Note: the PDK is modified. The flow below ran on IHP SG13G2 with a modified .lib file, in which the cells' delays, pin capacitances and power were randomly rescaled. The results are therefore not those of the original IHP SG13G2. The other PDK files (.lef, .gds, wire RC) are unchanged.

## src/rtl/cam_req_sequencer.sv

```systemverilog
`default_nettype none
// cam_req_sequencer: command FIFO plus one-at-a-time issue FSM in front of the CAM; rev 1.0
// Each command becomes a single-cycle CAM enable; the result is held on a valid/ready response port.
module cam_req_sequencer #(
  parameter int WIDTH      = 32,
  parameter int ADDR_WIDTH = 5,
  parameter int DEPTH      = 4,
  parameter int CAM_LAT    = 1
) (
  input  logic                  clk_i,
  input  logic                  rst_i,
  input  logic                  cmd_valid_i,
  output logic                  cmd_ready_o,
  input  logic [1:0]            cmd_op_i,
  input  logic [ADDR_WIDTH-1:0] cmd_index_i,
  input  logic [WIDTH-1:0]      cmd_data_i,
  output logic                  cam_read_enable_o,
  output logic [ADDR_WIDTH-1:0] cam_read_index_o,
  output logic                  cam_write_enable_o,
  output logic [ADDR_WIDTH-1:0] cam_write_index_o,
  output logic [WIDTH-1:0]      cam_write_data_o,
  output logic                  cam_search_enable_o,
  output logic [WIDTH-1:0]      cam_search_data_o,
  input  logic                  cam_read_valid_i,
  input  logic [WIDTH-1:0]      cam_read_value_i,
  input  logic                  cam_search_valid_i,
  input  logic [ADDR_WIDTH-1:0] cam_search_index_i,
  output logic                  rsp_valid_o,
  input  logic                  rsp_ready_i,
  output logic [1:0]            rsp_op_o,
  output logic                  rsp_hit_o,
  output logic [WIDTH-1:0]      rsp_data_o,
  output logic [ADDR_WIDTH-1:0] rsp_index_o
);

  localparam int PW = (DEPTH > 1) ? $clog2(DEPTH) : 1;
  localparam int CW = $clog2(DEPTH + 1);
  localparam int LW = (CAM_LAT > 1) ? $clog2(CAM_LAT) : 1;

  localparam logic [1:0] OP_READ   = 2'b00;
  localparam logic [1:0] OP_WRITE  = 2'b01;
  localparam logic [1:0] OP_SEARCH = 2'b10;

  typedef enum logic [1:0] {
    S_IDLE  = 2'd0,
    S_ISSUE = 2'd1,
    S_WAIT  = 2'd2,
    S_RESP  = 2'd3
  } state_e;

  logic [1:0]            op_mem   [DEPTH];
  logic [ADDR_WIDTH-1:0] idx_mem  [DEPTH];
  logic [WIDTH-1:0]      data_mem [DEPTH];

  logic [PW-1:0]         wr_ptr_q, rd_ptr_q;
  logic [CW-1:0]         count_q, count_d;
  state_e                state_q;
  logic [LW-1:0]         wait_q;
  logic [1:0]            cur_op_q;
  logic [ADDR_WIDTH-1:0] cur_idx_q;
  logic [WIDTH-1:0]      cur_data_q;

  logic                  rd_en_q, wr_en_q, sr_en_q;
  logic [ADDR_WIDTH-1:0] rd_idx_q, wr_idx_q;
  logic [WIDTH-1:0]      wr_data_q, sr_data_q;

  logic                  rsp_valid_q, rsp_hit_q;
  logic [1:0]            rsp_op_q;
  logic [WIDTH-1:0]      rsp_data_q;
  logic [ADDR_WIDTH-1:0] rsp_idx_q;

  logic                  push, pop;
  logic [1:0]            head_op;
  logic [ADDR_WIDTH-1:0] head_idx;
  logic [WIDTH-1:0]      head_data;

  assign cmd_ready_o = (count_q < CW'(DEPTH));
  assign push        = cmd_valid_i & cmd_ready_o;
  assign pop         = (state_q == S_IDLE) && (count_q != '0);
  assign head_op     = op_mem[rd_ptr_q];
  assign head_idx    = idx_mem[rd_ptr_q];
  assign head_data   = data_mem[rd_ptr_q];

  always_comb begin
    count_d = count_q;
    if (push && !pop) begin
      count_d = count_q + CW'(1);
    end else if (!push && pop) begin
      count_d = count_q - CW'(1);
    end
  end

  // Storage needs no reset: only entries between the pointers are ever read.
  always_ff @(posedge clk_i) begin
    if (push) begin
      op_mem[wr_ptr_q]   <= cmd_op_i;
      idx_mem[wr_ptr_q]  <= cmd_index_i;
      data_mem[wr_ptr_q] <= cmd_data_i;
    end
  end

  always_ff @(posedge clk_i or negedge rst_i) begin
    if (!rst_i) begin
      wr_ptr_q    <= '0;
      rd_ptr_q    <= '0;
      count_q     <= '0;
      state_q     <= S_IDLE;
      wait_q      <= '0;
      cur_op_q    <= '0;
      cur_idx_q   <= '0;
      cur_data_q  <= '0;
      rd_en_q     <= 1'b0;
      wr_en_q     <= 1'b0;
      sr_en_q     <= 1'b0;
      rd_idx_q    <= '0;
      wr_idx_q    <= '0;
      wr_data_q   <= '0;
      sr_data_q   <= '0;
      rsp_valid_q <= 1'b0;
      rsp_hit_q   <= 1'b0;
      rsp_op_q    <= '0;
      rsp_data_q  <= '0;
      rsp_idx_q   <= '0;
    end else begin
      count_q <= count_d;
      if (push) wr_ptr_q <= wr_ptr_q + PW'(1);
      if (pop)  rd_ptr_q <= rd_ptr_q + PW'(1);

      case (state_q)
        S_IDLE: begin
          if (pop) begin
            cur_op_q   <= head_op;
            cur_idx_q  <= head_idx;
            cur_data_q <= head_data;
            rd_idx_q   <= head_idx;
            wr_idx_q   <= head_idx;
            wr_data_q  <= head_data;
            sr_data_q  <= head_data;
            case (head_op)
              OP_READ: begin
                rd_en_q <= 1'b1;
                state_q <= S_ISSUE;
              end
              OP_WRITE: begin
                wr_en_q <= 1'b1;
                state_q <= S_ISSUE;
              end
              OP_SEARCH: begin
                sr_en_q <= 1'b1;
                state_q <= S_ISSUE;
              end
              default: begin
                // Reserved opcode never touches the CAM; answer with a miss.
                rsp_valid_q <= 1'b1;
                rsp_op_q    <= head_op;
                rsp_hit_q   <= 1'b0;
                rsp_data_q  <= head_data;
                rsp_idx_q   <= head_idx;
                state_q     <= S_RESP;
              end
            endcase
          end
        end
        S_ISSUE: begin
          rd_en_q <= 1'b0;
          wr_en_q <= 1'b0;
          sr_en_q <= 1'b0;
          wait_q  <= LW'(CAM_LAT - 1);
          state_q <= S_WAIT;
        end
        S_WAIT: begin
          if (wait_q == '0) begin
            rsp_valid_q <= 1'b1;
            rsp_op_q    <= cur_op_q;
            state_q     <= S_RESP;
            case (cur_op_q)
              OP_READ: begin
                rsp_hit_q  <= cam_read_valid_i;
                rsp_data_q <= cam_read_value_i;
                rsp_idx_q  <= cur_idx_q;
              end
              OP_SEARCH: begin
                rsp_hit_q  <= cam_search_valid_i;
                rsp_data_q <= cur_data_q;
                rsp_idx_q  <= cam_search_valid_i ? cam_search_index_i : '0;
              end
              default: begin
                rsp_hit_q  <= 1'b1;
                rsp_data_q <= cur_data_q;
                rsp_idx_q  <= cur_idx_q;
              end
            endcase
          end else begin
            wait_q <= wait_q - LW'(1);
          end
        end
        S_RESP: begin
          if (rsp_ready_i) begin
            rsp_valid_q <= 1'b0;
            state_q     <= S_IDLE;
          end
        end
        default: state_q <= S_IDLE;
      endcase
    end
  end

  assign cam_read_enable_o   = rd_en_q;
  assign cam_read_index_o    = rd_idx_q;
  assign cam_write_enable_o  = wr_en_q;
  assign cam_write_index_o   = wr_idx_q;
  assign cam_write_data_o    = wr_data_q;
  assign cam_search_enable_o = sr_en_q;
  assign cam_search_data_o   = sr_data_q;
  assign rsp_valid_o         = rsp_valid_q;
  assign rsp_op_o            = rsp_op_q;
  assign rsp_hit_o           = rsp_hit_q;
  assign rsp_data_o          = rsp_data_q;
  assign rsp_index_o         = rsp_idx_q;

endmodule
`default_nettype wire

```

## config.mk

```make
export PLATFORM = ihp-sg13g2
export DESIGN_NAME = cam_req_sequencer
export DESIGN_NICKNAME = d
export VERILOG_FILES = /design/src/rtl/cam_req_sequencer.sv
export SDC_FILE = /design/constraint.sdc
export NUM_CORES = 1
export LEC_CHECK = 0
export ABC_AREA = 1
export BUFFER_PORTS_ARGS = -buffer_cell sg13g2_buf_2
export CAP_MARGIN = 5
export CELL_PAD_IN_SITES_DETAIL_PLACEMENT = 1
export CELL_PAD_IN_SITES_GLOBAL_PLACEMENT = 1
export CORE_ASPECT_RATIO = 0.7
export CORE_MARGIN = 24
export CORE_UTILIZATION = 40
export CTS_CLUSTER_DIAMETER = 150
export DETAILED_ROUTE_END_ITERATION = 10
export GPL_ROUTABILITY_DRIVEN = 0
export LIB_FILES = /design/modified/sg13g2_stdcell_typ_1p20V_25C.lib
export MAX_ROUTING_LAYER = Metal4
export PLACE_DENSITY = 0.85
export SYNTH_ARGS = -nofsm -noshare
export SYNTH_HDL_FRONTEND = slang
export SYNTH_SLANG_ARGS = --single-unit
```

## constraint.sdc

```tcl
create_clock -name clk_i -period 1.3 [get_ports clk_i]
set_clock_uncertainty 0.15 [all_clocks]
set_input_delay 0.195 -clock clk_i [delete_from_list [all_inputs] [get_ports clk_i]]
set_output_delay 0.195 -clock clk_i [all_outputs]
set_load 0.02 [all_outputs]
```

## ihp-sg13g2_excerpts/config.mk

```make
# Excerpt of ihp-sg13g2/config.mk
# The design's config.mk overrides what is set with ?=.
export DONT_USE_CELLS += \
sg13g2_lgcp_1 \
sg13g2_sighold \
sg13g2_slgcp_1 \
sg13g2_dfrbp_2
export IO_PLACER_V ?= Metal2
export IO_PLACER_H ?= Metal3
export CORE_MARGIN ?= 17.5
export PLACE_DENSITY ?= 0.65
export MIN_ROUTING_LAYER    ?= Metal2
export MAX_ROUTING_LAYER    ?= Metal5
```

## ihp-sg13g2_excerpts/tech.lef

```lef
# Excerpt of ihp-sg13g2/lef/sg13g2_tech.lef
LAYER Metal1
  TYPE ROUTING ;
  DIRECTION HORIZONTAL ;
  PITCH 0.42 ;
  WIDTH 0.16 ;
END Metal1
LAYER Metal2
  TYPE ROUTING ;
  DIRECTION VERTICAL ;
  PITCH 0.48 ;
  WIDTH 0.20 ;
END Metal2
LAYER Metal3
  TYPE ROUTING ;
  DIRECTION HORIZONTAL ;
  PITCH 0.42 ;
  WIDTH 0.20 ;
END Metal3
LAYER Metal4
  TYPE ROUTING ;
  DIRECTION VERTICAL ;
  PITCH 0.48 ;
  WIDTH 0.20 ;
END Metal4
LAYER Metal5
  TYPE ROUTING ;
  DIRECTION HORIZONTAL ;
  PITCH 0.42 ;
  WIDTH 0.20 ;
END Metal5
# Excerpt of ihp-sg13g2/lef/sg13g2_stdcell.lef
SITE CoreSite
  CLASS CORE ;
  SIZE 0.48 BY 3.78 ;
END CoreSite
```

## ihp-sg13g2_excerpts/setRC.tcl

```tcl
# Excerpt of ihp-sg13g2/setRC.tcl
# Resistance in kohm and capacitance in pF, per um of wire. Final timing uses extracted values instead.
set_layer_rc -layer Metal2 -resistance 2.53519E-03 -capacitance 1.69121E-04
set_layer_rc -layer Metal3 -resistance 1.54329E-03 -capacitance 1.82832E-04
set_layer_rc -layer Metal4 -resistance 6.31424E-04 -capacitance 1.66454E-04
set_layer_rc -layer Metal5 -resistance 6.84051E-04 -capacitance 8.57431E-05
set_wire_rc -signal -resistance 2.07259E-03 -capacitance 1.73072E-04
set_wire_rc -clock -resistance 2.48603E-03 -capacitance 1.44812E-04
```

## ihp-sg13g2_excerpts/modified/cells.lib

```liberty
/* modified .lib: these are not the original PDK's values */
/* An excerpt, not the whole library; the values are the modified ones that the flow read. It holds,
   for a selection of cell families, the type with the most instances after synthesis (run 1). It
   also covers part of the worst setup path after layout (run 1). Some of that path's arcs have
   their delay table, with only the index points near the path's slews and loads. The other tables
   are samples, cut to their first index points. Everything else is left out. */
/* /design/modified/sg13g2_stdcell_typ_1p20V_25C.lib (modified) */
library (sg13g2_stdcell_typ_1p20V_25C) {
  delay_model : table_lookup;
  capacitive_load_unit (1,pf);
  leakage_power_unit : "1pW";
  time_unit : "1ns";
  voltage_unit : "1V";
  input_threshold_pct_fall : 50;
  input_threshold_pct_rise : 50;
  nom_voltage : 1.2;
  output_threshold_pct_fall : 50;
  output_threshold_pct_rise : 50;
  slew_lower_threshold_pct_fall : 20;
  slew_lower_threshold_pct_rise : 20;
  slew_upper_threshold_pct_fall : 80;
  slew_upper_threshold_pct_rise : 80;
  power_lut_template (POWER_7x7ds1) {
    variable_1 : input_transition_time;
    variable_2 : total_output_net_capacitance;
  }
  lu_table_template (TIMING_DELAY_7x7ds1) {
    variable_1 : input_net_transition;
    variable_2 : total_output_net_capacitance;
  }
  power_lut_template (passive_POWER_7x1ds1) {
    variable_1 : input_transition_time;
  }
  cell (sg13g2_a21oi_1) {
    area : 9.072;
    cell_leakage_power : 123.635;
    pin (Y) {
      direction : "output";
      function : "!((A1*A2)+B1)";
      timing () {
        related_pin : "A1";
        timing_sense : negative_unate;
        timing_type : combinational;
        cell_fall (TIMING_DELAY_7x7ds1) {
          index_1 ("0.0186, 0.0966");
          index_2 ("0.001, 0.0234");
          values ( \
            "0.0335641, 0.114135", \
            "0.0583377, 0.149844" \
          );
        }
      }
    }
    pin (A1) {
      direction : "input";
      capacitance : 0.00280295;
      rise_capacitance : 0.00277691;
      fall_capacitance : 0.00282899;
    }
    pin (A2) {
      direction : "input";
      capacitance : 0.00283603;
      rise_capacitance : 0.00287911;
      fall_capacitance : 0.00279294;
    }
    pin (B1) {
      direction : "input";
      capacitance : 0.00267681;
      rise_capacitance : 0.00274238;
      fall_capacitance : 0.00261124;
    }
  }
  cell (sg13g2_buf_1) {
    area : 7.2576;
    cell_leakage_power : 118.039;
    pin (X) {
      direction : "output";
      function : "A";
    }
    pin (A) {
      direction : "input";
      capacitance : 0.002535;
      rise_capacitance : 0.00256786;
      fall_capacitance : 0.00250214;
    }
  }
  cell (sg13g2_buf_16) {
    area : 45.36;
    pin (X) {
      direction : "output";
      function : "A";
      timing () {
        related_pin : "A";
        timing_sense : positive_unate;
        timing_type : combinational;
        cell_rise (TIMING_DELAY_7x7ds1) {
          index_1 ("0.174, 0.3294");
          index_2 ("0.001, 0.3744");
          values ( \
            "0.175859, 0.29086", \
            "0.228763, 0.350107" \
          );
        }
      }
    }
    pin (A) {
      direction : "input";
      capacitance : 0.0190959;
      rise_capacitance : 0.0194161;
      fall_capacitance : 0.0187757;
    }
  }
  cell (sg13g2_dfrbpq_1) {
    area : 48.9888;
    cell_leakage_power : 490.095;
    pin (Q) {
      direction : "output";
      function : "IQ";
    }
    pin (CLK) {
      direction : "input";
      capacitance : 0.00265889;
      rise_capacitance : 0.00285058;
      fall_capacitance : 0.00243526;
      internal_power () {
        rise_power (passive_POWER_7x1ds1) {
          index_1 ("0.0186, 0.0966, 0.174");
          values ( \
            "0.00706995, 0.00682272, 0.00683962" \
          );
        }
      }
    }
    pin (D) {
      direction : "input";
      capacitance : 0.00136284;
      rise_capacitance : 0.00135315;
      fall_capacitance : 0.00137253;
    }
    pin (RESET_B) {
      direction : "input";
      capacitance : 0.00488319;
      rise_capacitance : 0.00489273;
      fall_capacitance : 0.00487524;
    }
    ff (IQ,IQN) {
      clear : "RESET_B'";
      clocked_on : "CLK";
      next_state : "D";
    }
  }
  cell (sg13g2_dfrbpq_2) {
    area : 50.8032;
    pin (Q) {
      direction : "output";
      function : "IQ";
      timing () {
        related_pin : "CLK";
        timing_sense : non_unate;
        timing_type : rising_edge;
        cell_rise (TIMING_DELAY_7x7ds1) {
          index_1 ("0.0186, 0.0966, 0.174");
          index_2 ("0.0468, 0.078, 0.1296");
          values ( \
            "0.239245, 0.282804, 0.354412", \
            "0.276785, 0.320311, 0.392013", \
            "0.302456, 0.345941, 0.417511" \
          );
        }
      }
    }
    pin (CLK) {
      direction : "input";
      capacitance : 0.0026679;
      rise_capacitance : 0.00285991;
      fall_capacitance : 0.00244388;
    }
    pin (D) {
      direction : "input";
      capacitance : 0.00136635;
      rise_capacitance : 0.0013568;
      fall_capacitance : 0.00137591;
    }
    pin (RESET_B) {
      direction : "input";
      capacitance : 0.00492549;
      rise_capacitance : 0.00493544;
      fall_capacitance : 0.00491721;
    }
    ff (IQ,IQN) {
      clear : "RESET_B'";
      clocked_on : "CLK";
      next_state : "D";
    }
  }
  cell (sg13g2_inv_1) {
    area : 5.4432;
    cell_leakage_power : 71.1936;
    pin (Y) {
      direction : "output";
      function : "!(A)";
      timing () {
        related_pin : "A";
        timing_sense : negative_unate;
        timing_type : combinational;
        cell_rise (TIMING_DELAY_7x7ds1) {
          index_1 ("0.0186, 0.0966");
          index_2 ("0.001, 0.0234");
          values ( \
            "0.01748, 0.0721624", \
            "0.0338584, 0.108272" \
          );
        }
      }
    }
    pin (A) {
      direction : "input";
      capacitance : 0.00318287;
      rise_capacitance : 0.00324031;
      fall_capacitance : 0.00312544;
    }
  }
  cell (sg13g2_mux2_1) {
    area : 18.144;
    cell_leakage_power : 243.876;
    pin (X) {
      direction : "output";
      function : "(!S*A0)+(S*A1)";
      timing () {
        related_pin : "A0";
        timing_sense : positive_unate;
        timing_type : combinational;
        cell_rise (TIMING_DELAY_7x7ds1) {
          index_1 ("0.0186, 0.0966");
          index_2 ("0.001, 0.0234, 0.039");
          values ( \
            "0.0637652, 0.120764, 0.156591", \
            "0.0924288, 0.149696, 0.185601" \
          );
        }
      }
    }
    pin (A0) {
      direction : "input";
      capacitance : 0.00280836;
      rise_capacitance : 0.00285124;
      fall_capacitance : 0.00276546;
    }
    pin (A1) {
      direction : "input";
      capacitance : 0.00291346;
      rise_capacitance : 0.00295617;
      fall_capacitance : 0.00287074;
    }
    pin (S) {
      direction : "input";
      capacitance : 0.00510081;
      rise_capacitance : 0.00514756;
      fall_capacitance : 0.00505407;
    }
  }
  cell (sg13g2_nand2_1) {
    area : 7.2576;
    cell_leakage_power : 81.2456;
    pin (Y) {
      direction : "output";
      function : "!(A*B)";
      timing () {
        related_pin : "A";
        timing_sense : negative_unate;
        timing_type : combinational;
        cell_rise (TIMING_DELAY_7x7ds1) {
          index_1 ("0.0186, 0.0966");
          index_2 ("0.001, 0.0234");
          values ( \
            "0.0193103, 0.0738313", \
            "0.0371498, 0.110086" \
          );
        }
      }
      internal_power () {
        related_pin : "B";
        rise_power (POWER_7x7ds1) {
          index_1 ("0.0186, 0.0966, 0.174");
          index_2 ("0.001, 0.0234, 0.039");
          values ( \
            "0.000978257, 0.00105225, 0.00103987", \
            "0.000901751, 0.000983979, 0.000986585", \
            "0.000960095, 0.000953052, 0.000971662" \
          );
        }
      }
    }
    pin (A) {
      direction : "input";
      capacitance : 0.00331882;
      rise_capacitance : 0.00336679;
      fall_capacitance : 0.00327085;
    }
    pin (B) {
      direction : "input";
      capacitance : 0.00342484;
      rise_capacitance : 0.00356043;
      fall_capacitance : 0.00328923;
    }
  }
  cell (sg13g2_nor2_1) {
    area : 7.2576;
    cell_leakage_power : 78.7773;
    pin (Y) {
      direction : "output";
      function : "!(A+B)";
      timing () {
        related_pin : "A";
        timing_sense : negative_unate;
        timing_type : combinational;
        cell_rise (TIMING_DELAY_7x7ds1) {
          index_1 ("0.0186, 0.0966, 0.174");
          index_2 ("0.001, 0.0234, 0.039");
          values ( \
            "0.0432063, 0.178105, 0.270577", \
            "0.0675789, 0.210161, 0.302945", \
            "0.080822, 0.238132, 0.332099" \
          );
        }
      }
    }
    pin (A) {
      direction : "input";
      capacitance : 0.00383126;
      rise_capacitance : 0.00379535;
      fall_capacitance : 0.00386717;
    }
    pin (B) {
      direction : "input";
      capacitance : 0.00367802;
      rise_capacitance : 0.00377089;
      fall_capacitance : 0.00358513;
    }
  }
  cell (sg13g2_o21ai_1) {
    area : 9.072;
    cell_leakage_power : 105.111;
    pin (Y) {
      direction : "output";
      function : "!((A1+A2)*B1)";
      timing () {
        related_pin : "A2";
        timing_sense : negative_unate;
        timing_type : combinational;
        cell_rise (TIMING_DELAY_7x7ds1) {
          index_1 ("0.0186, 0.0966");
          index_2 ("0.001, 0.0234, 0.039");
          values ( \
            "0.0742744, 0.274782, 0.411145", \
            "0.11163, 0.32003, 0.456839" \
          );
        }
      }
      internal_power () {
        related_pin : "B1";
        rise_power (POWER_7x7ds1) {
          index_1 ("0.0186, 0.0966");
          index_2 ("0.001, 0.0234");
          values ( \
            "0.00117378, 0.00152972", \
            "0.00106748, 0.00136613" \
          );
        }
      }
    }
    pin (A1) {
      direction : "input";
      capacitance : 0.00414701;
      rise_capacitance : 0.00426094;
      fall_capacitance : 0.00403307;
    }
    pin (A2) {
      direction : "input";
      capacitance : 0.00410894;
      rise_capacitance : 0.00433887;
      fall_capacitance : 0.003879;
    }
    pin (B1) {
      direction : "input";
      capacitance : 0.00394784;
      rise_capacitance : 0.00405853;
      fall_capacitance : 0.00383716;
    }
  }
  cell (sg13g2_tiehi) {
    area : 7.2576;
    cell_leakage_power : 63.292;
    pin (L_HI) {
      direction : "output";
      function : "1";
    }
  }
  cell (sg13g2_xnor2_1) {
    area : 14.5152;
    cell_leakage_power : 138.285;
    pin (Y) {
      direction : "output";
      function : "!(A^B)";
      timing () {
        related_pin : "A";
        timing_sense : non_unate;
        timing_type : combinational;
        cell_rise (TIMING_DELAY_7x7ds1) {
          index_1 ("0.0186, 0.0966");
          index_2 ("0.001, 0.0234");
          values ( \
            "0.0522203, 0.178958", \
            "0.0786603, 0.20984" \
          );
        }
      }
    }
    pin (A) {
      direction : "input";
      capacitance : 0.00511583;
      rise_capacitance : 0.00514603;
      fall_capacitance : 0.00508563;
    }
    pin (B) {
      direction : "input";
      capacitance : 0.00463036;
      rise_capacitance : 0.00464975;
      fall_capacitance : 0.00461098;
    }
  }
}
```

Results with the modified .lib:
The excerpt's cells in the synthesized netlist (run 1)
{ "synth_cell_usage": {"columns": ["lib_cell", "n", "total_area_um2"], "rows": [
  ["nand2_1", 305, 2213.6],
  ["o21ai_1", 296, 2685.3],
  ["dfrbpq_1", 248, 12149.2],
  ["inv_1", 162, 881.8],
  ["a21oi_1", 159, 1442.4],
  ["buf_1", 63, 457.2],
  ["nor2_1", 43, 312.1],
  ["buf_16", 4, 181.4],
  ["xnor2_1", 4, 58.1],
  ["mux2_1", 2, 36.3],
  ["tiehi", 1, 7.3],
  ["other types (12)", 142, 1649.0],
  ["total", 1429, 22073.7]
]} }

Slew, load and delay along the final worst setup path (run 1)
With extracted wires. A load is pins plus wire; the timer also models wire resistance, so a delay can differ from the table's value at that load.
{ "layout_launch": {"path_kind": "reg-to-reg", "launch_clk_at_ns": 0.4358} }
{ "layout_arcs": {"columns": ["lib_cell", "arc", "edge_in_out", "input_wire_delay_ns", "input_slew_ns", "fanout", "load_cap_pF", "arc_delay_ns"], "rows": [
  ["dfrbpq_2", "CLK to Q", "rise to rise", 0.0000, 0.0417, 6, 0.0843, 0.3017],
  ["buf_16", "A to X", "rise to rise", 0.0010, 0.1766, 8, 0.1140, 0.2094],
  ["buf_8", "A to X", "rise to rise", 0.0051, 0.0700, 8, 0.0642, 0.1566],
  ["buf_8", "A to X", "rise to rise", 0.0027, 0.0677, 8, 0.0556, 0.1498],
  ["a21oi_1", "A1 to Y", "rise to fall", 0.0009, 0.0614, 1, 0.0074, 0.0720],
  ["o21ai_1", "B1 to Y", "fall to rise", 0.0001, 0.0637, 1, 0.0168, 0.1301],
  ["nand2_2", "B to Y", "rise to fall", 0.0004, 0.2473, 2, 0.0173, 0.1112],
  ["o21ai_1", "A2 to Y", "fall to rise", 0.0004, 0.0749, 1, 0.0111, 0.1939],
  ["nand2b_1", "B to Y", "rise to fall", 0.0002, 0.1824, 1, 0.0113, 0.1139],
  ["nand2_1", "A to Y", "fall to rise", 0.0002, 0.0799, 1, 0.0110, 0.0639]
]} }
{ "layout_capture": {"arrival_time_ns": 1.9495, "t_required_ns": 1.4640, "setup_slack_ns": -0.4854} }

Results with the modified .lib:
==> summary by stage, run 1 <==
Drt
The final wirelength is 94600 um. Before antenna repair, the detailed router went through 5 iterations. The detail route stage leaves a number of antenna-violating nets equal to 0. The average detailed-routed wire length per instance is approximately 46 um.

The number of remaining DRC errors is 0. Dividing the detail-routed via count by the number of cells gives 6.97. The routed layout has 14326 vias.

The number of design-rule violations left by the first detailed-router iteration is roughly 1600.

Clocking
The clock drives 248 sinks. The cell at the root of the clock tree is sg13g2_buf_16. The clock transition time at the flip-flop clock pins of the worst setup and hold paths is 0.04 ns. In this run the number of H-tree levels came out at 3. Counting the buffers created by CTS gives 40. No sink is reached through more buffers than the 3 on the longest clock path. The latest clock arrival within the worst-skew pair is 0.45 ns. TritonCTS built the clock tree.

STA
Dividing the final minimum period by the clock period gives 1.37. The worst pin sits at a relative slew slack of 0.831. The number of max-slew violations in the final report is 0. Timing would allow up to 560 MHz.

Setup violations remaining at the end of the flow were counted as 248. Setup repair after global routing could not meet its margin everywhere. The setup TNS after final layout is -66.46 ns. The worst path setup slack after routing is -0.485 ns.

The slew of the pin with the lowest slew margin is 0.425 ns. The number of max-fanout violations in the final report is 0. The number of hold violations in the final report was 0. The final critical-path required period is 1.79 ns.

Finish
The diode insertion count for antenna repair is 0. The net count of the finished layout is 2139. Compared with the post-synthesis result, the final layout area differs by 55.1%.

In the layout the commonest cells are sg13g2_o21ai_1 (296), sg13g2_nand2_1 (242), sg13g2_dfrbpq_1 (226), sg13g2_buf_2 (205), sg13g2_inv_1 (158). Of the cells placed in the final design, the portion with a size suffix greater than 1 is 0.300. The library cell used most frequently in the layout, excluding fill and tap cells, is sg13g2_o21ai_1.

Floorplan
The flow inserted 0 tap cells. The I/O pin count is 201. The overall die area is between 80000 and 90000 um2. The initialized floorplan defines just over 50 standard-cell rows. The die is 329 um wide. Measured along the y axis, the die boundary spans 245 um. The initial core utilization is 0.408. The area of the core is 54000 um2.

Placed design
Input and output buffers added on the ports amount to 200. The placed wire-length estimate is roughly 47000 um.

Setup path
The startpoint identified for the worst register-to-register timing path is rd_ptr_q[0]$_DFFE_PN0P_. At the worst endpoint, the required time is 1.46 ns. Of all nets on the critical path, the largest fanout is 8. The startpoint-to-endpoint class of the critical path is reg2reg. The startpoint type of the worst setup path is a flip-flop. The standard cell with the maximum stage delay on the critical path is sg13g2_dfrbpq_2. The critical path goes through buf_16 -> buf_8 -> buf_8 -> a21oi_1 -> o21ai_1 -> nand2_2 -> o21ai_1 -> nand2b_1 -> nand2_1. The cell family contributing the most delay on the critical path is buffers and inverters.

Counting cells, the worst reg-to-reg path comes to 9. The register-to-register path setup slack is -0.49 ns. The endpoint of the worst register-to-register path is rsp_data_o[6]$_DFFE_PN0P_. The combined buffer and inverter count along the critical path is 3. The data arrival time of the critical path is roughly 2.0 ns. For this run, the slowest stage of the critical path takes 0.30 ns. STA classifies the critical path endpoint as a flip-flop.

Min path
The start point of the worst min-delay path is cam_read_value_i[27]. The endpoint with the worst hold slack is rsp_data_o[27]$_DFFE_PN0P_. The path class of the tightest hold or removal check is in2reg. The number of cells traversed by the worst hold path is 5.

Power and ir drop
IR analysis of the VDD net gives a maximum drop of around 22 mV. The overall power is 0.0364 W. In this run the power density over the cells is approximately 1100 nW/um2. The total leakage power is 1430 nW.

Synth
Summed over all instances, the cell type with the most area after synthesis is sg13g2_dfrbpq_1. The share of synthesized area in the top cell type comes to 0.550. By area the synthesized netlist is led by sg13g2_dfrbpq_1 (55%), sg13g2_o21ai_1 (12%), sg13g2_nand2_1 (10%). After synthesis, the mean cell area works out to 15.4 um2. The number of warnings reported in the yosys synthesis log is 1. In this run the cell area of the synthesized design comes to 22100 um2.

The count of state elements after synthesis is 248. In the synthesized netlist, the number of instances is 1429. The sequential-to-total area share from yosys stat is 0.550.

The number of different library cells used by synthesis comes to 23.

Run
Max-cap violations in this run came to 0.

Global route
The initial antenna violation count is 0. The pin count of the biggest net entering global routing is 9. The global-route congestion overflow total is 0. The global-route wire length before repair is 115000 um. Across every metal layer, demand over resource in global routing totals 0.174. The via count of the first global-routing pass is 13610.

Run status
The final reports fail on setup timing. The flow ran to the end, but the final reports show violations.
==> state kept, by name (all words and copies together) (netlist names) <==
signal / cells
data_mem: 128
cam_search_data_o: 32
rsp_data_o: 32
idx_mem: 20
op_mem: 8
cam_write_index_o: 5
rsp_index_o: 5
count_q: 3
cur_op_q: 2
rd_ptr_q: 2
rsp_op_o: 2
state_q: 2
wr_ptr_q: 2
cam_read_enable_o: 1
cam_search_enable_o: 1
cam_write_enable_o: 1
rsp_hit_o: 1
rsp_valid_o: 1
==> how the worst max path moves through the flow <==
| stage | startpoint | to | cells after the start |
|---|---|---|---|
| after global routing | rd_ptr_q[0]$_DFFE_PN0P_ | rsp_data_o[2]$_DFFE_PN0P_ | 9 |
| after global placement | rd_ptr_q[0]$_DFFE_PN0P_ | rsp_data_o[27]$_DFFE_PN0P_ | 8 |
| after floorplan | rd_ptr_q[1]$_DFFE_PN0P_ | rsp_data_o[23]$_DFFE_PN0P_ | 13 |
| after detailed placement | cmd_valid_i | data_mem[3][29]$_DFFE_PP_ | 8 |
| after CTS | rd_ptr_q[0]$_DFFE_PN0P_ | rsp_data_o[8]$_DFFE_PN0P_ | 8 |
| final | rd_ptr_q[0]$_DFFE_PN0P_ | rsp_data_o[6]$_DFFE_PN0P_ | 9 |
==> cell usage after synthesis, drive strengths merged <==
cell,count
nand2,308
o21ai,296
dfrbpq,248
inv,169
a21oi,161
buf,132
nor2,47
nand2b,37
nand3,15
a22oi,7
xnor2,4
a21o,2
mux2,2
tiehi,1
==> per-layer routing <==
layer	vias to the layer above	share of wire	track usage	wire length, um
Metal4	0	0.096	0.0112	9080
Metal1	5878	-	-	-
Metal2	7368	0.49	0.324	46400
Metal3	1080	0.41	0.185	39100
Metal5	-	0	-	0
==> worst min-delay path: stages <==
cell and delay [ns]:
sg13g2_buf_2 0.09, sg13g2_o21ai_1 0.10, sg13g2_o21ai_1 0.09, sg13g2_nand2b_1 0.06, sg13g2_nand2_1 0.04
==> logic make-up (layout without fill, tap and decap cells) <==
logic type             after synthesis  count (layout)  synth area share
flip-flops                         248             248             0.550
XOR/XNOR                             4               4           0.00263
AO/OA/AOI/OAI                      466             466             0.193
AND/OR/NAND/NOR                    407             407             0.139
buffers and inverters              301             773             0.113
other                                1             156          0.000329
multiplexers                         2               2           0.00164
==> what timing repair did <==
action                     in CTS  in global routing
hold buffers                   65                  0
pin swaps                      56                 58
setup buffers                  39                 33
resized for setup             241                241
hold endpoints to repair      184                  0
setup endpoints to repair     226                279
==> where the power goes <==
group          total (W)  internal, W  switching, W
Combinational     0.0187      0.00601        0.0127
Sequential        0.0122      0.00980       0.00241
Clock            0.00543      0.00270       0.00273
==> final cells by class <==
| type | instances | area [um2] |
|---|---|---|
| Fill cell | 3308 | 19800 |
| Sequential cell | 248 | 12200 |
| Timing Repair Buffer | 563 | 10100 |
| Multi-Input combinational cell | 879 | 7970 |
| Clock buffer | 41 | 1860 |
| Tie cell | 156 | 1130 |
| Inverter | 169 | 958 |
==> metrics by stage <==
step | hold WS (ns) | utilization | area (um2) | std cells | setup WS (ns)
after floorplan | 0.115 | - | 23200 | 1584 | -0.0941
after global placement | 0.120 | 0.490 | 26500 | 1894 | -0.275
after detailed placement | 0.121 | 0.490 | 26500 | 1897 | -0.449
after CTS | 0.00718 | 0.594 | 32100 | 2036 | -0.248
after global routing | 0.0155 | 0.633 | 34200 | 2056 | -0.520
final | 0.0510 | 0.633 | 34200 | 2056 | -0.485
(Power assumes the default switching activity.)
==> run 2, diff against run 1 <==
--- a/config.mk
+++ b/config.mk
@@ -18,7 +18,7 @@
 export GPL_ROUTABILITY_DRIVEN = 0
 export LIB_FILES = /design/modified/sg13g2_stdcell_typ_1p20V_25C.lib
 export MAX_ROUTING_LAYER = Metal4
-export PLACE_DENSITY = 0.85
+export PLACE_DENSITY = 0.84
 export SYNTH_ARGS = -nofsm -noshare
 export SYNTH_HDL_FRONTEND = slang
 export SYNTH_SLANG_ARGS = --single-unit
==> constraint.sdc (replaced) <==
create_clock -name clk_i -period 2.15 [get_ports clk_i]
set_clock_uncertainty 0.15 [all_clocks]
set_input_delay 0.3225 -clock clk_i [delete_from_list [all_inputs] [get_ports clk_i]]
set_output_delay 0.3225 -clock clk_i [all_outputs]
set_load 0.02 [all_outputs]
Results with the modified .lib:
==> run 2 against run 1 <==
The run now ends clean. Non-clock buffer count shrank 184. Maximum frequency shrank 9.4%. Via count shrank 26%. Clock power shrank 43%. First-iteration DRC count shrank 63%. Final area shrank 22%. Routed wire length shrank 42%. Combinational power shrank 66%. Power shrank 55%. Critical endpoint is now rsp_data_o[1]$_DFFE_PN0P_. Largest power group is now sequential cells. Highest routed layer unchanged.
==> summary by stage, run 2 (synthesized netlist as in run 1, its figures left out) <==
Run status
Outcome: completed (was complete, but fails checks).

Power and ir drop
The combinational group share of total power is 0.391 (was 0.515). The total leakage power is 1780 nW (was 1430 nW). The power per cell area is 612 nW/um2 (was 1060 nW/um2).

The worst supply voltage drop on vdd is 9.60 mV (was 21.7 mV). The total internal power is 0.00907 W (was 0.0185 W). The switching power of the nets is 0.00734 W (was 0.0178 W). The portion of total power attributed to the clock network is 0.188 (was 0.149). The switching power share of the total is 0.447 (was 0.491). The sequential fraction of design power was 0.421 (was 0.336).

Global route
The initial antenna violation count is 0 (unchanged). The global-route congestion overflow total was 0 (unchanged). The global-route wire length before repair is 81600 um (was 115000 um). The total track usage is 0.121 (was 0.174). The pin count of the biggest net entering global routing is 9 (unchanged). The via count of the first global-routing pass came to 11341 (was 13610).

Finish
The number of filler instances in the final layout was 3816 (was 3308). The diode insertion count for antenna repair was 0 (unchanged). The most frequent standard cell in the layout excluding fill and tap cells is sg13g2_nand2_1 (was sg13g2_o21ai_1). The area of the multi-input gates came to 7430 um2 (was 7970 um2). The signed area change from the synthesized netlist to the final layout is 21.4% (was 55.1%). The flip-flop count of the largest register, all copies and words added came to 128 (unchanged). The proportion of layout cells with a drive suffix above 1 was 0.156 (was 0.300). Most frequent cells in the layout: sg13g2_nand2_1 (305), sg13g2_o21ai_1 (296), sg13g2_dfrbpq_1 (248), sg13g2_buf_2 (223), sg13g2_inv_1 (162) (was sg13g2_o21ai_1 (296), sg13g2_nand2_1 (242), sg13g2_dfrbpq_1 (226), sg13g2_buf_2 (205), sg13g2_inv_1 (158)).

The net count reported at finish is 1955 (was 2139). The register with the most flip-flops was data_mem (unchanged). The register area is 12100 um2 (was 12200 um2).

Clocking
The number of levels the H-tree was split into is 3 (unchanged). The clock tree from TritonCTS is built (unchanged). The cell at the root of the clock tree is sg13g2_buf_16 (unchanged). The latest clock arrival within the worst-skew pair is 0.43 ns (was 0.45 ns). The clock buffer count from CTS is 40 (unchanged).

The clock transition time at the flip-flop clock pins of the worst setup and hold paths is 0.04 ns (about the same). The maximum clock path buffer count came to 3 (unchanged). The clock sink count was 248 (unchanged).

Floorplan
The initial core utilization is 0.408 (unchanged). The number of well-tap cells placed came to 0 (unchanged). The height of the chip was 245 um (unchanged). The I/O pin count is 201 (unchanged). The overall die width was 329 um (unchanged). The area of the core is 54000 um2 (unchanged). The overall die area is 80400 um2 (unchanged).

The standard-cell row count is 51 (unchanged).

STA
The worst relative slew slack is 0.856 (was 0.831). The slew of the pin with the lowest slew margin is 0.360 ns (was 0.425 ns). The setup TNS after final layout was 0 ns (was -66.46 ns). The setup violation total in the final timing report is 0 (was 248). The number of hold violations in the final report was 0 (unchanged). The final critical-path required period is 1.97 ns (was 1.79 ns). The upper clock frequency limit was 508 MHz (was 560 MHz).

The number of max-slew violations in the final report is 0 (unchanged). The post-route clock period utilization is 0.916 (was 1.37). Setup repair after global routing missed its margin: no (was yes). The number of max-fanout violations in the final report is 0 (unchanged). The final hold slack is 0.0447 ns (was 0.0510 ns).

Drt
The number of remaining DRC errors came to 0 (unchanged). The average via count per standard cell is 5.64 (was 6.97). The number of iterations in the first detailed-routing pass came to 5 (unchanged). The average detailed-routed wire length per instance is 29.2 um (was 46.0 um). The final wirelength is 54600 um (was 94600 um). The overall via count from detail_route is 10566 (was 14326). The length of routed Metal3 wiring came to 26500 um (was 39100 um). The routed length on Metal4 is 913 um (was 9080 um). The sum of routed wire segments on Metal2 was 27200 um (was 46400 um). The remaining antenna violation count after routing came to 0 (unchanged).

The number of design-rule violations left by the first detailed-router iteration is 601 (was 1643).

Setup path
The highest fanout seen on the critical path came to 8 (unchanged). The length in cells of the worst reg-to-reg path came to 9 (unchanged). The startpoint type of the worst setup path is a flip-flop (unchanged). The kind of end point of the critical path was a flip-flop (unchanged). The data arrival time of the critical path is 2.14 ns (was 1.95 ns). The startpoint-to-endpoint class of the critical path is reg2reg (unchanged). The required time reported for the critical path endpoint is 2.32 ns (was 1.46 ns).

Min path
The worst hold-check path type is in2reg (unchanged). The number of cells traversed by the worst hold path is 3 (was 5).

Placed design
The placed wire-length estimate is 43800 um (was 46800 um). The count of buffers inserted at the top-level ports is 200 (unchanged).

Run
The max-capacitance violation count is 0 (unchanged).
[run 2: cell count changes in the layout (fill, tap and decap cells not counted), sizes merged]
cell         previous run  this run
buf                   539       417
dlygate4sd3            65         3
[run 2: power groups by stage]
| stage | logic [W] | clock network, W | registers (W) |
|---|---|---|---|
| after floorplan | 0.00402 | 0 | 0.00694 |
| after detailed placement | 0.00636 | 0 | 0.00693 |
| after CTS | 0.00645 | 0.00311 | 0.00690 |
| after global routing | 0.00724 | 0.00328 | 0.00708 |
| after global placement | 0.00603 | 0 | 0.00686 |
| final | 0.00642 | 0.00308 | 0.00690 |
[run 2: through the flow]
step,utilization,total power [W],setup slack [ns],cells,cell area [um2]
floorplan,-,0.0110,0.742,1584,23200
global placement,0.460,0.0129,0.313,1827,24900
detailed placement,0.460,0.0133,0.148,1828,24900
CTS,0.496,0.0165,0.130,1872,26800
global route,0.496,0.0176,0.0819,1872,26800
finish,0.496,0.0164,0.180,1872,26800
[run 2: repair_timing]
action / in CTS / in global routing
gates resized for setup: 0 / 1
setup endpoints to repair: 0 / 1
hold endpoints to repair: 6 / 0
hold buffers: 3 / 0
setup buffers: 0 / 0
[run 2: area by class of cell]
| class | count | share of cell area |
|---|---|---|
| Clock buffer | 41 | 0.0694 |
| Inverter | 169 | 0.0348 |
| Multi-Input combinational cell | 879 | 0.277 |
| Sequential cell | 248 | 0.453 |
| Tie cell | 156 | 0.0423 |
| Timing Repair Buffer | 379 | 0.123 |
[run 2: worst paths after layout]
path	from	endpoint	slack, ns
max	state_q[0]$_DFFE_PN0P_	rsp_data_o[1]$_DFFE_PN0P_	0.18
max reg2reg	state_q[0]$_DFFE_PN0P_	rsp_data_o[1]$_DFFE_PN0P_	0.18
max in group asynchronous	rst_i	cam_search_data_o[26]$_DFFE_PN0P_	0.89
min	cmd_data_i[11]	data_mem[3][11]$_DFFE_PP_	0.04
min in group asynchronous	rst_i	rsp_data_o[11]$_DFFE_PN0P_	0.30
min reg2reg	rsp_op_o[0]$_DFFE_PN0P_	rsp_op_o[0]$_DFFE_PN0P_	0.13
[run 2: worst max-delay path, stage by stage, from the launching register on]
cell and delay, ns:
sg13g2_dfrbpq_1 0.27, sg13g2_nor2_2 0.13, sg13g2_inv_2 0.05, sg13g2_nor2_1 0.19, sg13g2_nor2_2 0.18, sg13g2_nand2_2 0.09, sg13g2_buf_1 0.29, sg13g2_buf_1 0.35
sg13g2_nand2b_1 0.12, sg13g2_nand2_1 0.05
[run 2: layer usage]
metal	part of all wire	GRT usage
Metal2	0.50	0.200
Metal3	0.48	0.152
Metal4	0.017	0.000270
Metal5	0	-
==> run 3, diff against run 2 <==
--- a/config.mk
+++ b/config.mk
@@ -12,13 +12,13 @@
 export CELL_PAD_IN_SITES_GLOBAL_PLACEMENT = 1
 export CORE_ASPECT_RATIO = 0.7
 export CORE_MARGIN = 24
-export CORE_UTILIZATION = 40
+export CORE_UTILIZATION = 48
 export CTS_CLUSTER_DIAMETER = 150
 export DETAILED_ROUTE_END_ITERATION = 10
 export GPL_ROUTABILITY_DRIVEN = 0
 export LIB_FILES = /design/modified/sg13g2_stdcell_typ_1p20V_25C.lib
 export MAX_ROUTING_LAYER = Metal4
-export PLACE_DENSITY = 0.84
+export PLACE_DENSITY = 0.95
 export SYNTH_ARGS = -nofsm -noshare
 export SYNTH_HDL_FRONTEND = slang
 export SYNTH_SLANG_ARGS = --single-unit
Results with the modified .lib:
==> run 3 against run 2 <==
Critical path depth rose by 2. Maximum frequency decreased by 2.7%. Final area up 1.9%. Global-route usage is 6.2 points higher. Via count rose by 20%. Sequential power increased by 3%. Critical path type unchanged. Highest routed layer unchanged.
==> summary by stage, run 3 (synthesized netlist as in run 1, its figures left out) <==
Run status
Outcome: completed (unchanged).

Clocking
The maximum clock path buffer count is 3 (unchanged). The latest clock arrival within the worst-skew pair is 0.52 ns (was 0.43 ns). The number of levels the H-tree was split into is 3 (unchanged).

The clock transition time at the flip-flop clock pins of the worst setup and hold paths was 0.04 ns (about the same). The cell at the root of the clock tree is sg13g2_buf_8 (was sg13g2_buf_16). The clock tree from TritonCTS is built (unchanged).

The clock buffer count from CTS was 40 (unchanged). The number of setup buffers added after CTS is 0 (unchanged). The clock sink count is 248 (unchanged).

Min path
The worst hold-check path type was in2reg (unchanged). The number of cells traversed by the worst hold path was 3 (unchanged). The endpoint with the worst hold slack was data_mem[1][20]$_DFFE_PP_ (was data_mem[3][11]$_DFFE_PP_). The start point of the worst min-delay path is cmd_data_i[20] (was cmd_data_i[11]).

Finish
The post-layout utilization of the core was 0.614 (was 0.496). The net count reported at finish is 1995 (was 1955). The proportion of layout cells with a drive suffix above 1 is 0.155 (was 0.156). The register with the most flip-flops is data_mem (unchanged). The signed area change from the synthesized netlist to the final layout is 23.6% (was 21.4%). The most frequent standard cell in the layout excluding fill and tap cells is sg13g2_nand2_1 (unchanged). The final non-filler cell area is 27300 um2 (was 26800 um2).

Most frequent cells in the layout: sg13g2_nand2_1 (305), sg13g2_o21ai_1 (296), sg13g2_dfrbpq_1 (248), sg13g2_buf_2 (227), sg13g2_inv_1 (162) (was sg13g2_nand2_1 (305), sg13g2_o21ai_1 (296), sg13g2_dfrbpq_1 (248), sg13g2_buf_2 (223), sg13g2_inv_1 (162)). The flip-flop count of the largest register, all copies and words added came to 128 (unchanged). The diode insertion count for antenna repair is 0 (unchanged).

Power and ir drop
The power per cell area is 638 nW/um2 (was 612 nW/um2). The total leakage power came to 1080 nW (was 1780 nW). The worst supply voltage drop on vdd is 9.71 mV (was 9.60 mV).

Drt
The number of remaining DRC errors is 0 (unchanged). The average detailed-routed wire length per instance came to 37.5 um (was 29.2 um). The number of design-rule violations left by the first detailed-router iteration is 1119 (was 601). The number of iterations in the first detailed-routing pass is 5 (unchanged). The remaining antenna violation count after routing is 0 (unchanged). The average via count per standard cell is 6.65 (was 5.64). The final wirelength is 71600 um (was 54600 um). The overall via count from detail_route is 12706 (was 10566).

Floorplan
The initial core utilization is 0.496 (was 0.408). The overall die area is 69200 um2 (was 80400 um2). The area of the core is 44500 um2 (was 54000 um2). The height of the chip is 227 um (was 245 um).

The standard-cell row count is 46 (was 51). The I/O pin count is 201 (unchanged). The overall die width is 304 um (was 329 um). The number of well-tap cells placed came to 0 (unchanged).

Setup path
The kind of end point of the critical path is a flip-flop (unchanged). The data arrival time of the critical path is 2.26 ns (was 2.14 ns). The register-to-register path setup slack is 0.13 ns (was 0.18 ns). The endpoint of the worst register-to-register path is rsp_data_o[3]$_DFFE_PN0P_ (was rsp_data_o[1]$_DFFE_PN0P_). The startpoint type of the worst setup path is a flip-flop (unchanged). The startpoint-to-endpoint class of the critical path is reg2reg (unchanged). The startpoint of the worst-slack reg-to-reg timing path is rd_ptr_q[1]$_DFFE_PN0P_ (was state_q[0]$_DFFE_PN0P_). The required time reported for the critical path endpoint is 2.39 ns (was 2.32 ns).

The standard cell with the maximum stage delay on the critical path is sg13g2_dfrbpq_1 (was sg13g2_buf_1). The launch point of the worst path is rd_ptr_q[1]$_DFFE_PN0P_ (was state_q[0]$_DFFE_PN0P_). The delay contributed by the slowest stage of the critical path came to 0.30 ns (was 0.35 ns). The highest fanout seen on the critical path is 8 (unchanged). The most frequent cell on the critical path is sg13g2_nand2_1. The length in cells of the worst reg-to-reg path is 11 (was 9). Crit-path cells: inv_2 -> a21oi_1 -> nand2_1 -> nand2_2 -> inv_2 -> a21o_2 -> nand2_2 -> buf_1 -> buf_2 -> nand2_1 -> nand2_1 (was nor2_2 -> inv_2 -> nor2_1 -> nor2_2 -> nand2_2 -> buf_1 -> buf_1 -> nand2b_1 -> nand2_1).

Placed design
The count of buffers inserted at the top-level ports is 200 (unchanged). The placed wire-length estimate came to 45100 um (was 43800 um). The post-placement cell area is 24900 um2 (about the same).

Global route
The global-route wire length before repair is 105000 um (was 81600 um). The total track usage came to 0.183 (was 0.121). The pin count of the biggest net entering global routing is 9 (unchanged).

The global-route congestion overflow total is 0 (unchanged). The initial antenna violation count is 0 (unchanged). The via count of the first global-routing pass is 12698 (was 11341).

STA
The slew of the pin with the lowest slew margin was 0.398 ns (was 0.360 ns). The post-route clock period utilization is 0.942 (was 0.916). The final critical-path required period is 2.02 ns (was 1.97 ns). The upper clock frequency limit is 494 MHz (was 508 MHz).

The number of max-slew violations in the final report came to 0 (unchanged). The setup violation total in the final timing report is 0 (unchanged). Setup repair after global routing missed its margin: no (unchanged). The setup TNS after final layout is 0 ns (unchanged).

The number of hold violations in the final report is 0 (unchanged). The final hold slack is 0.0297 ns (was 0.0447 ns). The worst relative slew slack came to 0.841 (was 0.856). The number of max-fanout violations in the final report is 0 (unchanged).

Run
The max-capacitance violation count is 0 (unchanged).
==> run 3: cell count changes in the layout (fill, tap and decap cells not counted) <==
cell                  previous run  this run
sg13g2_buf_1                   142       136
sg13g2_buf_4                     8         6
sg13g2_buf_2                   223       227
sg13g2_buf_8                     3        14
sg13g2_buf_16                   41        32
sg13g2_dlygate4sd3_1             3        45
==> run 3: stage by stage <==
stage | std cells | power [W] | worst slack [ns]
3_3_place_gp | 1823 | 0.0128 | 0.318
4_1_cts | 1909 | 0.0168 | 0.104
2_1_floorplan | 1584 | 0.0110 | 0.742
6_report | 1912 | 0.0174 | 0.126
3_5_place_dp | 1826 | 0.0134 | 0.0870
5_1_grt | 1912 | 0.0183 | 0.0172
==> run 3: worst max-delay path: cells and delay by family, from the launching register on <==
kind / cells / cell delay (ns)
simple gates: 5 / 0.40
flops: 1 / 0.30
buf+inv: 4 / 0.75
compound gates: 2 / 0.29
==> run 3: worst max-delay path by stage <==
| stage | to | slack (ns) | depth (start not counted) |
|---|---|---|---|
| 6_report | rsp_data_o[3]$_DFFE_PN0P_ | 0.13 | 11 |
| 4_1_cts | rsp_data_o[3]$_DFFE_PN0P_ | 0.10 | 11 |
| 5_1_grt | rsp_data_o[3]$_DFFE_PN0P_ | 0.02 | 11 |
| 3_5_place_dp | idx_mem[3][4]$_DFFE_PP_ | 0.09 | 8 |
| 2_1_floorplan | rsp_hit_o$_DFFE_PN0P_ | 0.74 | 11 |
| 3_3_place_gp | idx_mem[2][1]$_DFFE_PP_ | 0.32 | 7 |
==> run 3: layer usage <==
layer | vias up | wire length, um | global-route usage
Metal1 | 5582 | - | -
Metal2 | 6337 | 35500 | 0.335
Metal5 | - | 0 | -
Metal4 | 0 | 5730 | 0.0101
Metal3 | 787 | 30500 | 0.198
==> run 3: area by class of cell <==
type | instances | area, um2
clock buffers | 41 | 1660
fillers | 3036 | 17200
repair buffers | 419 | 3990
inverters | 169 | 933
tie cells | 156 | 1130
flip-flops and latches | 248 | 12100
multi-input cells | 879 | 7430
==> run 3: what timing repair did <==
| action | in CTS | in global routing |
|---|---|---|
| gates resized for setup | 0 | 5 |
| hold buffers | 42 | 3 |
| setup endpoints to repair | 0 | 11 |
| hold endpoints to repair | 108 | 5 |
==> run 3: power breakdown <==
part           switching (W)  internal, W
Combinational        0.00576      0.00158
Sequential           0.00119      0.00589
Clock                0.00154      0.00145
